<file path="config.mk">
export PLATFORM = ihp-sg13g2
export DESIGN_NAME = draw_arbiter
export DESIGN_NICKNAME = d
export VERILOG_FILES = /design/src/rtl/draw_arbiter.sv
export SDC_FILE = /design/constraint.sdc
export NUM_CORES = 1
export LEC_CHECK = 0
export BUFFER_PORTS_ARGS = -buffer_cell sg13g2_buf_2
export CAP_MARGIN = 20
export CORE_MARGIN = 20
export CORE_UTILIZATION = 40
export CTS_CLUSTER_SIZE = 6
export DETAILED_ROUTE_END_ITERATION = 6
export PLACE_DENSITY = 0.75
export SLEW_MARGIN = 20
export SYNTH_ARGS = -nofsm -noshare
export SYNTH_HDL_FRONTEND = slang
export SYNTH_SLANG_ARGS = --single-unit
</file>
<file path="constraint.sdc">
create_clock -name Clock -period 1.52 [get_ports Clock]
set_input_delay 0.152 -clock Clock [delete_from_list [all_inputs] [get_ports Clock]]
set_output_delay 0.152 -clock Clock [all_outputs]
set_load 0.05 [all_outputs]
</file>
<file path="src/rtl/draw_arbiter.sv">
// Serialises picture-print sources onto the single VGA pixel-write port, lowest index first, one full draw at a time.
// start follows a req by 2 cycles; each pixel is written 1 cycle after its X/Y so it lines up with the source's ROM colour.
module draw_arbiter #(
  parameter int N_SRC   = 9,
  parameter int XW      = 8,
  parameter int YW      = 7,
  parameter int CW      = 9,
  parameter int TO_W    = 28,
  parameter int TIMEOUT = 0
) (
  input  logic                Clock,
  input  logic                ResetN,
  input  logic [N_SRC-1:0]    req,
  input  logic [N_SRC*XW-1:0] src_x,
  input  logic [N_SRC*YW-1:0] src_y,
  input  logic [N_SRC*CW-1:0] src_colour,
  input  logic [N_SRC-1:0]    src_finish,
  output logic [N_SRC-1:0]    start,
  output logic [XW-1:0]       vga_x,
  output logic [YW-1:0]       vga_y,
  output logic [CW-1:0]       vga_colour,
  output logic                plot,
  output logic                busy,
  output logic [N_SRC-1:0]    done,
  output logic                timeout_err
);

  localparam int SW = (N_SRC > 1) ? $clog2(N_SRC) : 1;
  localparam logic [TO_W-1:0] TO_LAST = (TIMEOUT > 0) ? TO_W'(TIMEOUT - 1) : '0;

  typedef enum logic [1:0] {S_IDLE = 2'd0, S_LAUNCH = 2'd1, S_DRAW = 2'd2} state_t;

  state_t           r_state, w_state_nxt;
  logic [SW-1:0]    r_sel, w_sel_nxt, w_low;
  logic [N_SRC-1:0] r_pend, w_clr, w_sel_oh, r_done;
  logic [TO_W-1:0]  r_cnt;
  logic [XW-1:0]    w_sx, r_x_p, r_last_x;
  logic [YW-1:0]    w_sy, r_y_p, r_last_y;
  logic [CW-1:0]    w_sc;
  logic             w_fin, w_to_hit, w_fin_hit, w_abort, w_plot;
  logic             r_vld_p, r_first, r_to_err;

  always_comb begin
    w_sel_oh = '0;
    w_sx     = '0;
    w_sy     = '0;
    w_sc     = '0;
    w_fin    = 1'b0;
    for (int i = 0; i < N_SRC; i++) begin
      if (r_sel == SW'(i)) begin
        w_sel_oh[i] = 1'b1;
        w_sx        = src_x[i*XW +: XW];
        w_sy        = src_y[i*YW +: YW];
        w_sc        = src_colour[i*CW +: CW];
        w_fin       = src_finish[i];
      end
    end
  end

  // Descending scan so the lowest pending index wins.
  always_comb begin
    w_low = '0;
    for (int i = N_SRC - 1; i >= 0; i--) begin
      if (r_pend[i]) w_low = SW'(i);
    end
  end

  assign w_to_hit = (TIMEOUT != 0) && (r_cnt == TO_LAST);

  always_comb begin
    w_state_nxt = r_state;
    w_sel_nxt   = r_sel;
    w_clr       = '0;
    w_fin_hit   = 1'b0;
    w_abort     = 1'b0;
    case (r_state)
      S_IDLE: begin
        if (|r_pend) begin
          w_sel_nxt   = w_low;
          w_state_nxt = S_LAUNCH;
        end
      end
      S_LAUNCH: begin
        w_clr       = w_sel_oh;
        w_state_nxt = S_DRAW;
      end
      S_DRAW: begin
        if (w_fin) begin
          w_fin_hit   = 1'b1;
          w_state_nxt = S_IDLE;
        end else if (w_to_hit) begin
          w_abort     = 1'b1;
          w_state_nxt = S_IDLE;
        end
      end
      default: w_state_nxt = S_IDLE;
    endcase
  end

  always_ff @(posedge Clock or negedge ResetN) begin
    if (!ResetN) begin
      r_state <= S_IDLE;
      r_sel   <= '0;
      r_pend  <= '0;
    end else begin
      r_state <= w_state_nxt;
      r_sel   <= w_sel_nxt;
      // A request in the launch cycle re-arms the source being launched.
      r_pend  <= (r_pend & ~w_clr) | req;
    end
  end

  always_ff @(posedge Clock or negedge ResetN) begin
    if (!ResetN) begin
      r_cnt <= '0;
    end else if (r_state == S_LAUNCH) begin
      r_cnt <= '0;
    end else if (r_state == S_DRAW && r_cnt != '1) begin
      r_cnt <= r_cnt + 1'b1;
    end
  end

  always_ff @(posedge Clock or negedge ResetN) begin
    if (!ResetN) begin
      r_vld_p  <= 1'b0;
      r_x_p    <= '0;
      r_y_p    <= '0;
      r_first  <= 1'b0;
      r_last_x <= '0;
      r_last_y <= '0;
      r_done   <= '0;
      r_to_err <= 1'b0;
    end else begin
      r_vld_p  <= (r_state == S_DRAW) && !w_fin && !w_abort;
      r_x_p    <= w_sx;
      r_y_p    <= w_sy;
      r_done   <= w_fin_hit ? w_sel_oh : '0;
      r_to_err <= w_abort;
      if (r_state == S_LAUNCH) begin
        r_first <= 1'b1;
      end else if (w_plot) begin
        r_first <= 1'b0;
      end
      if (w_plot) begin
        r_last_x <= r_x_p;
        r_last_y <= r_y_p;
      end
    end
  end

  // A source parked on one coordinate yields a single write, not a stream.
  assign w_plot = r_vld_p && (r_first || ({r_x_p, r_y_p} != {r_last_x, r_last_y}));

  assign plot        = w_plot;
  assign vga_x       = r_x_p;
  assign vga_y       = r_y_p;
  assign vga_colour  = r_vld_p ? w_sc : '0;
  assign start       = (r_state == S_LAUNCH) ? w_sel_oh : '0;
  assign busy        = (r_state != S_IDLE);
  assign done        = r_done;
  assign timeout_err = r_to_err;

endmodule

</file>
==> run summary, run 1 <==
Buffers on Ports - 279
Chip width - 170 um
Critical Path Source Type - flop
Mux contribution to synthesized area - 4.56%
Compound-cell area share of the yosys netlist - 20.8%
Min-Delay Startpoint - req[2]
Largest family of logic cells by synthesized area - compound AO/OA/AOI/OAI gates
Int Power - 4.15 mW
Global-route wire length before repair - 35.0 mm
Slew Limit Headroom - 88.6%
Clk pwr share - 8.0%
Fin Setup TNS - 0 ns
Io pins - 281
Final WL - 24.8 mm
Root Buffer - buf_4
Seq. cell area - 2750 um2
Largest net degree at the start of global routing - 9
GRT Overall Usage - 11.1%
Worst Tran Pin Value - 0.287 ns
Most frequent CP cell - buf_8
DR pass1 iterations - 4
Layout area overhead - 41.9%
Slowest cell on crit path - dfrbpq_2
Critical path endpoint category - primary output
CTS Hold Buffers Added - 0
Buffers & Inverters on Critical Path - 2
Max stage delay on crit path - 0.23 ns
Power Density - 659 nW/um2
Fin nets - 963
Commonest non-fill, non-tap cells in the layout - 281 x buf_2, 85 x a22oi_1, 52 x dfrbpq_1
Clock network latency to the later pin of the worst-skew pair - 0.24 ns
Synth Register Bits - 56
Final setup margin - 0.0381 ns
Via count - 4,549
Mapped Cells - 400
Full die area - 28,900 um2
CTS tree - done
Worst Hold Class - input port to flop
Initial antenna violation count - 0
Gate power share - 45.5%
Peak Freq - 675 MHz
Simple-gate area share of the yosys netlist - 17.6%
Tapcells - 0
Slew Limit Fails - 0
Fin cells - 725
Clock buffer count from CTS - 9
Unique masters post-synth - 32
Clock transition at path regs - 0.05 ns
Status - complete, no violations
Via density - 6.27
Fillers - 889
Switching fraction of total power - 34.5%
Dpl cells - 692
Max-Cap Viols - 0
VDD IR max - 0.00893 V
Period utilization - 97.5%
Crit path max fanout - 8
H-Tree Depth - 3
Clk buf depth - 2
Crit path max-delay family - simple AND/OR/NAND/NOR gates
Sw Pwr - 2.18 mW
Initial drt markers - 221
Clock Sink Count - 56
Starting Density - 41.9%
Max-fanout violation count - 0
GPL Wtd Cong - 0.655
Final Hold Vio Count - 0
Worst EP required - 1.37 ns
Final setup fails - 0
Seq/Total Area, Yosys - 40.5%
Critical path class - flop to primary output
Drc violations - 0
Syn nets - 636
Commonest non-fill, non-tap cell in the layout - buf_2
Antenna diodes - 0
DR WL/cell - 34.2 um
Post-place setup slack - 0.113 ns
Data arrival time of the critical path - 1.33 ns
Vias in the first global route - 4,585
XOR/XNOR share of the synthesized area - 3.22%
CP Cell Sequence - nor2b_2 > and2_2 > buf_8 > a22oi_1 > and4_1 > a21oi_2 > buf_8
DP Wirelength - 20.9 mm
RR Startpoint - r_sel[3]
Multi-input combinational cell area - 3200 um2
FP Rows - 33
Unrepaired setup endpoints after global routing - yes
Final Skew - 0.00757 ns
Seq pwr share - 46.4%
Grt ovf - 0
Lkg Pwr - 478 nW
Post-route ant nets - 0
Synthesized area - 6770 um2
Core region area - 16,200 um2
Critical path origin - r_sel[2]
Avg Cell Area, Syn - 16.9 um2
Fraction of layout cells with a size suffix above 1 - 47.3%
Tmin final - 1.48 ns
Ys Warns - 1
Die H - 170 um
==> worst register-to-register path: cells and delay by family, from the launching register on <==
kind                   cells  stage delay [ns]
AO/OA/AOI/OAI              1             0.09
AND/OR/NAND/NOR            3             0.43
buffers and inverters      3             0.53
flip-flops                 1             0.23
==> logic make-up after synthesis <==
kind of cell | count (synthesis)
AO/OA/AOI/OAI | 129
XOR/XNOR | 15
buffers and inverters | 62
flip-flops | 56
multiplexers | 17
other | 1
AND/OR/NAND/NOR | 120
==> final cells by class <==
class                           count  share of cell area, %
Tie cell                            1                 0.0755
Timing Repair Buffer              353                   35.2
Inverter                           25                   1.42
Sequential cell                    56                   28.6
Multi-Input combinational cell    281                   33.3
Clock buffer                        9                   1.36
==> through the flow <==
stage          hold WS, ns  util (%)  power (mW)  area (um2)
2_1_floorplan        0.245         -        4.85        6770
3_3_place_gp         0.312      56.2        5.57        9080
3_5_place_dp         0.313      56.2        5.63        9080
4_1_cts             0.0608      57.7        6.20        9330
5_1_grt             0.0586      59.5        6.61        9610
6_report            0.0649      59.5        6.33        9610
==> timing repair <==
item | CTS | global route
setup endpoints to repair | 11 | 10
pin swaps | 2 | 7
resized for setup | 15 | 28
hold endpoints to repair | 0 | 0
setup buffers | 8 | 16
==> final timing paths <==
path,end,slack [ns],cells after the start
worst max-delay path,vga_colour[7],0.04,7
worst min-delay path,r_pend[2],0.06,3
worst max register to register,vga_x[6],0.12,7
worst min register to register,r_last_x[2],0.33,1
max in group asynchronous,vga_x[1],0.89,3
min in group asynchronous,vga_y[0],0.11,1
==> synth_stat cells <==
| cell | count | share of area, % |
|---|---|---|
| a22oi_1 | 85 | 14 |
| dfrbpq_1 | 56 | 41 |
| and2_1 | 31 | 4.2 |
| inv_1 | 25 | 2.0 |
| nand2_1 | 21 | 2.3 |
| mux2_1 | 17 | 4.6 |
| nand4_1 | 17 | 2.7 |
| buf_8 | 15 | 5.2 |
| xor2_1 | 15 | 3.2 |
| o21ai_1 | 14 | 1.9 |
| a21oi_1 | 12 | 1.6 |
| a221oi_1 | 12 | 2.6 |
| buf_4 | 12 | 2.6 |
| and4_1 | 9 | 1.9 |
| nor2_1 | 8 | 0.86 |
| a21o_1 | 6 | 1.1 |
| nor4_1 | 6 | 0.97 |
| nor2b_1 | 5 | 0.67 |
| buf_16 | 4 | 2.7 |
| nand2b_1 | 4 | 0.54 |
| nor3_1 | 4 | 0.54 |
| buf_1 | 3 | 0.32 |
| buf_2 | 3 | 0.40 |
| nand3_1 | 3 | 0.40 |
| nor3_2 | 3 | 0.72 |
| nand3b_1 | 2 | 0.38 |
| nor2_2 | 2 | 0.32 |
| nor2b_2 | 2 | 0.38 |
| and2_2 | 1 | 0.16 |
| and4_2 | 1 | 0.24 |
| nor4_2 | 1 | 0.32 |
| tielo | 1 | 0.11 |
==> metal layers <==
metal   routed length, um  vias to the layer above  GRT usage, %  part of all wire (%)
Metal1                  -                     2181             -                     -
Metal2              12200                     2091          27.6                    49
Metal3              10800                      269          17.5                    44
Metal4               1680                        8         0.795                   6.8
Metal5                 34                        -             0                  0.14
==> power groups by stage <==
stage / clock [mW] / combinational (mW) / sequential, mW
finish: 0.509 / 2.88 / 2.94
global placement: 0 / 2.63 / 2.93
global route: 0.561 / 3.07 / 2.97
detailed placement: 0 / 2.67 / 2.96
CTS: 0.516 / 2.75 / 2.93
floorplan: 0 / 1.66 / 3.19
==> state kept, by name, indices dropped and copies added (netlist names) <==
signal,flops
r_sel,4
r_state,2
r_vld_p,1
vga_x,8
vga_y,7
r_last_x,8
done,9
r_last_y,7
r_pend,9
r_first,1
Power figures use the tool's default switching activity.
==> inputs of run 2 (changes only) <==
CORE_UTILIZATION = 45   (was 40)
PLACE_DENSITY = 0.83   (was 0.75)
SETUP_SLACK_MARGIN = 0.5   (was default)
SLEW_MARGIN = default   (was 20)
==> run summary, run 2 (synthesis gave the netlist of run 1 again) <==
Status - complete, no violations
Worst Tran Pin Value - 0.303 ns (+0.0156 ns)
Die H - 163 um (-4.4%)
Final setup margin - 0.0448 ns (+0.00666 ns)
Fin nets - 1,032 (+7.2%)
Metal2 WL - 14.3 mm (+17%)
Post-place setup slack - 0.0934 ns (-0.0194 ns)
Via density - 6.51 (+3.8%)
Vias in the first global route - 4,928 (+7.5%)
Switching fraction of total power - 34.2% (-0.25 points)
Buffers on Ports - 279 (unchanged)
Via count - 5,218 (+15%)
Seq pwr share - 40.8% (-5.6 points)
Initial drt markers - 389 (+76%)
Util after Layout - 79.6% (+20 points)
Initial antenna violation count - 0 (unchanged)
Commonest non-fill, non-tap cells in the layout - 281 x buf_2, 85 x a22oi_1, 79 x buf_1
Data arrival time of the critical path - 1.32 ns (about the same)
Finished layout cell area - 11,400 um2 (+19%)
Slowest cell on crit path - dfrbpq_2
Gate power share - 51.0% (+5.5 points)
CP Cell Sequence - buf_8 > buf_1 > nor3_2 > and2_2 > buf_8 > a22oi_1 > a21oi_2 > buf_8
Largest net degree at the start of global routing - 9 (unchanged)
Power Density - 639 nW/um2 (-3.0%)
Final Hold Vio Count - 0 (unchanged)
Tapcells - 0 (unchanged)
Max-fanout violation count - 0 (unchanged)
H-Tree Depth - 3 (unchanged)
Total Power - 7.30 mW (+15%)
Critical Path Source Type - flop
Most frequent CP cell - buf_8
Fillers - 524 (-41%)
GPL Wtd Cong - 0.655 (about the same)
DR WL/cell - 36.2 um (+5.7%)
Metal4 wire len - 2.97 mm (+77%)
Post-route ant nets - 0 (unchanged)
Sw Pwr - 2.50 mW (+14%)
Core region area - 14,300 um2 (-11%)
Max stage delay on crit path - 0.21 ns (-0.02 ns)
Slew Limit Fails - 0 (unchanged)
Starting Density - 47.2% (+5.3 points)
Max-Cap Viols - 0 (unchanged)
Root Buffer - buf_4
Clk pwr share - 8.3% (+0.3 points)
Final WL - 29.0 mm (+17%)
Critical path endpoint category - primary output
Clock buffer count from CTS - 9 (unchanged)
DR pass1 iterations - 5 (+1)
Layout area overhead - 68.7%
Clk buf depth - 2 (unchanged)
Chip width - 163 um (-4.4%)
Clock Sink Count - 56 (unchanged)
Lkg Pwr - 322 nW (-33%)
Worst Hold Class - input port to flop
Routed wl Metal3 - 11.6 mm (+6.9%)
Grt ovf - 0 (unchanged)
Commonest non-fill, non-tap cell in the layout - buf_2
Crit path max fanout - 8 (unchanged)
DP Wirelength - 21.5 mm (+2.7%)
Cell area after placement - 9180 um2 (+1.1%)
Full die area - 26,500 um2 (-8.6%)
Slew Limit Headroom - 87.9% (-0.62 points)
Final Skew - 0.0152 ns (+0.00760 ns)
FP Rows - 31 (-6.1%)
Final setup fails - 0 (unchanged)
Peak Freq - 678 MHz (+0.45%)
Drc violations - 0 (unchanged)
Int Power - 4.80 mW (+16%)
VDD IR max - 0.0148 V (+66%)
Worst EP required - 1.37 ns (about the same)
Tmin final - 1.48 ns (-0.00666 ns)
Antenna diodes - 0 (unchanged)
Clock transition at path regs - 0.06 ns (about the same)
Io pins - 281 (unchanged)
Critical path class - flop to primary output
Global-route wire length before repair - 39.9 mm (+14%)
GRT Overall Usage - 14.0% (+2.8 points)
Fraction of layout cells with a size suffix above 1 - 55.4% (+8.1 points)
Clock network latency to the later pin of the worst-skew pair - 0.25 ns (about the same)
Unrepaired setup endpoints after global routing - yes
Period utilization - 97.1% (-0.44 points)
CTS tree - done
-- run 2: worst paths after layout --
kind / cells past startpoint / slack [ns] / end / from
worst min register to register: 1 / 0.33 / r_last_x[4] / vga_x[4]
min in group asynchronous: 1 / 0.16 / r_vld_p / ResetN
worst max-delay path: 8 / 0.04 / vga_colour[2] / r_sel[2]
worst max register to register: 11 / 0.10 / vga_y[0] / r_sel[0]
worst min-delay path: 3 / 0.06 / r_pend[8] / req[8]
max in group asynchronous: 3 / 0.85 / r_sel[0] / ResetN
-- run 2: power groups by stage --
stage	combinational, mW	clock, mW	sequential, mW
detailed placement	2.73	0	2.98
global placement	2.69	0	2.95
global route	3.93	0.650	3.01
finish	3.72	0.602	2.98
floorplan	1.72	0	3.23
CTS	3.37	0.607	2.95
-- run 2: per-stage QoR --
stage	instances	hold slack [ns]	setup TNS, ns
after floorplan	400	0.245	0
after global placement	690	0.312	0
after detailed placement	690	0.314	0
after CTS	771	0.0536	0
after global routing	801	0.0496	-0.100
final	801	0.0596	0
-- run 2: timing repair --
item | CTS | global route
gates cloned | 0 | 0
hold buffers | 0 | 0
setup buffers | 65 | 30
pin swaps | 60 | 50
gates resized for setup | 134 | 48
setup endpoints to repair | 70 | 72
-- run 2: layer usage --
layer | part of all wire, % | global-route usage (%)
Metal2 | 49 | 36.5
Metal3 | 40 | 20.2
Metal5 | 0.26 | 0
Metal4 | 10 | 1.40
-- run 2: cell type report --
class / count / area, um2 / share of cell area [%]
sequential: 56 / 2790 / 24.4
tie: 1 / 7.26 / 0.0635
inverter: 25 / 149 / 1.30
clock buffer: 16 / 181 / 1.59
multi-input combinational: 281 / 3330 / 29.2
timing repair buffer: 422 / 4960 / 43.5
-- run 2: worst max-delay path, delay by kind of cell, from the launching register on --
family | cells | cell delay [ns]
simple gates | 2 | 0.28
buf+inv | 4 | 0.37
compound gates | 2 | 0.22
flops | 1 | 0.21
==> inputs of run 3 (changes only) <==
==> constraint.sdc (replaced) <==
create_clock -name Clock -period 1.52 [get_ports Clock]
set_input_delay 0.456 -clock Clock [delete_from_list [all_inputs] [get_ports Clock]]
set_output_delay 0.456 -clock Clock [all_outputs]
set_load 0.05 [all_outputs]
==> run summary, run 3 (synthesis gave the netlist of run 1 again) <==
Worst Tran Pin Value - 0.335 ns (+0.0322 ns)
Fraction of layout cells with a size suffix above 1 - 56.4% (+1.0 points)
H-Tree Depth - 3 (unchanged)
Global-route wire length before repair - 41.0 mm (+2.9%)
Clock network latency to the later pin of the worst-skew pair - 0.24 ns (about the same)
Tmin final - 1.74 ns (+0.263 ns)
Flop-to-flop setup slack - -0.05 ns (-0.15 ns)
Starting Density - 47.2% (unchanged)
GPL Wtd Cong - 0.669 (+2.2%)
Buffers on Ports - 279 (unchanged)
Max-Cap Viols - 0 (unchanged)
Critical path endpoint category - primary output
Largest net degree at the start of global routing - 9 (unchanged)
Cell area after placement - 9260 um2 (+0.87%)
Vias in the first global route - 5,039 (+2.3%)
FP Rows - 31 (unchanged)
Most frequent CP cell - buf_8
Commonest non-fill, non-tap cell in the layout - buf_2
Final WL - 30.9 mm (+6.5%)
Period utilization - 114% (+17 points)
DR pass1 iterations - 4 (-1)
Final Skew - 0.00881 ns (-0.00636 ns)
Data arrival time of the critical path - 1.28 ns (-0.04 ns)
Critical path class - flop to primary output
Critical Path Source Type - flop
Total Power - 8.12 mW (+11%)
Via density - 6.67 (+2.4%)
Status - complete, but fails checks
Failing checks - negative setup slack
Chip width - 163 um (unchanged)
Root Buffer - buf_4
Max-fanout violation count - 0 (unchanged)
Worst Hold Class - flop to flop
Die H - 163 um (unchanged)
Full die area - 26,500 um2 (unchanged)
Fin nets - 1,049 (+1.6%)
Via count - 5,452 (+4.5%)
Drc violations - 0 (unchanged)
Crit path max fanout - 5 (-3)
Max stage delay on crit path - 0.22 ns (about the same)
Initial antenna violation count - 0 (unchanged)
Worst EP required - 1.06 ns (-0.31 ns)
Grt ovf - 0 (unchanged)
Crit path max-delay family - simple AND/OR/NAND/NOR gates
Finished layout cell area - 12,200 um2 (+6.8%)
DR WL/cell - 37.8 um (+4.5%)
Slew Limit Fails - 0 (unchanged)
Antenna diodes - 0 (unchanged)
VDD IR max - 0.0148 V (about the same)
Tapcells - 0 (unchanged)
Fin Hold WS - 0.335 ns (+0.275 ns)
Buffers & Inverters on Critical Path - 2 (-2)
Clock buffer count from CTS - 9 (unchanged)
Clock transition at path regs - 0.06 ns (about the same)
DP Wirelength - 21.6 mm (+0.79%)
Final setup margin - -0.219 ns (-0.263 ns)
Peak Freq - 575 MHz (-15%)
Initial drt markers - 503 (+29%)
Fin cells - 817 (+2.0%)
Power Density - 666 nW/um2 (+4.2%)
Io pins - 281 (unchanged)
Post-route ant nets - 0 (unchanged)
Core region area - 14,300 um2 (unchanged)
Unrepaired setup endpoints after global routing - yes
CP Cell Sequence - nor2b_2 > and2_2 > buf_8 > a22oi_1 > and4_1 > a21oi_2 > buf_8
Fillers - 444 (-15%)
Layout area overhead - 80.1%
Slew Limit Headroom - 86.6% (-1.3 points)
Final Hold Vio Count - 0 (unchanged)
Final setup fails - 30 (+30)
Dpl cells - 703 (+1.9%)
Slowest cell on crit path - dfrbpq_2
Commonest non-fill, non-tap cells in the layout - 261 x buf_2, 85 x a22oi_1, 79 x buf_1, 79 x buf_8, 29 x dfrbpq_2
CTS tree - done
Clock Sink Count - 56 (unchanged)
GRT Overall Usage - 14.3% (+0.36 points)
Lkg Pwr - 305 nW (-5.2%)
Clk buf depth - 2 (unchanged)
run 3: final timing paths:
path	startpoint	endpoint	depth (start not counted)
max	r_sel[2]	vga_colour[6]	7
max reg2reg	r_sel[1]	done[6]	13
max in group asynchronous	ResetN	vga_y[6]	3
min	r_last_x[1]	r_last_x[1]	1
min in group asynchronous	ResetN	r_last_y[3]	2
min reg2reg	r_last_x[1]	r_last_x[1]	1
run 3: what timing repair did:
item / 4_1_cts / 5_1_grt
gates resized for setup: 204 / 67
hold buffers: 0 / 0
setup endpoints to repair: 85 / 94
setup buffers: 58 / 41
pin swaps: 57 / 54
run 3: layer usage:
layer / vias up / routed length (um) / track usage, %
Metal5: - / 165 / 0
Metal4: 17 / 3050 / 1.14
Metal3: 452 / 11700 / 20.5
Metal2: 2617 / 15900 / 37.9
Metal1: 2366 / - / -
run 3: worst register-to-register path, stage delays in order (launching register included):
cell and delay [ns]:
dfrbpq_2 0.25, nor2b_2 0.15, and2_2 0.17, buf_1 0.09, buf_2 0.08, buf_8 0.07
buf_8 0.06, buf_8 0.06, buf_16 0.06, a22oi_1 0.06, and4_2 0.13, buf_8 0.09
buf_16 0.07, nor3_2 0.09
run 3: through the flow:
step	TNS, ns	utilization (%)	setup slack (ns)
3_5_place_dp	-0.280	64.6	-0.0574
6_report	-3.33	85.0	-0.219
5_1_grt	-5.13	85.0	-0.292
3_3_place_gp	-0.0146	64.6	-0.00742
4_1_cts	-1.70	79.0	-0.155
2_1_floorplan	0	-	0.0758
run 3: power breakdown:
group	switching (mW)	internal, mW
combinational	2.01	2.48
clock	0.330	0.263
sequential	0.332	2.70
total	2.68	5.45
run 3: area by class of cell:
type                       count  area (um2)  area share (%)
tie                            1        7.26          0.0595
timing repair buffer         439        5760            47.2
multi-input combinational    281        3310            27.1
sequential                    56        2800            22.9
clock buffer                  15         174            1.43
inverter                      25         151            1.24
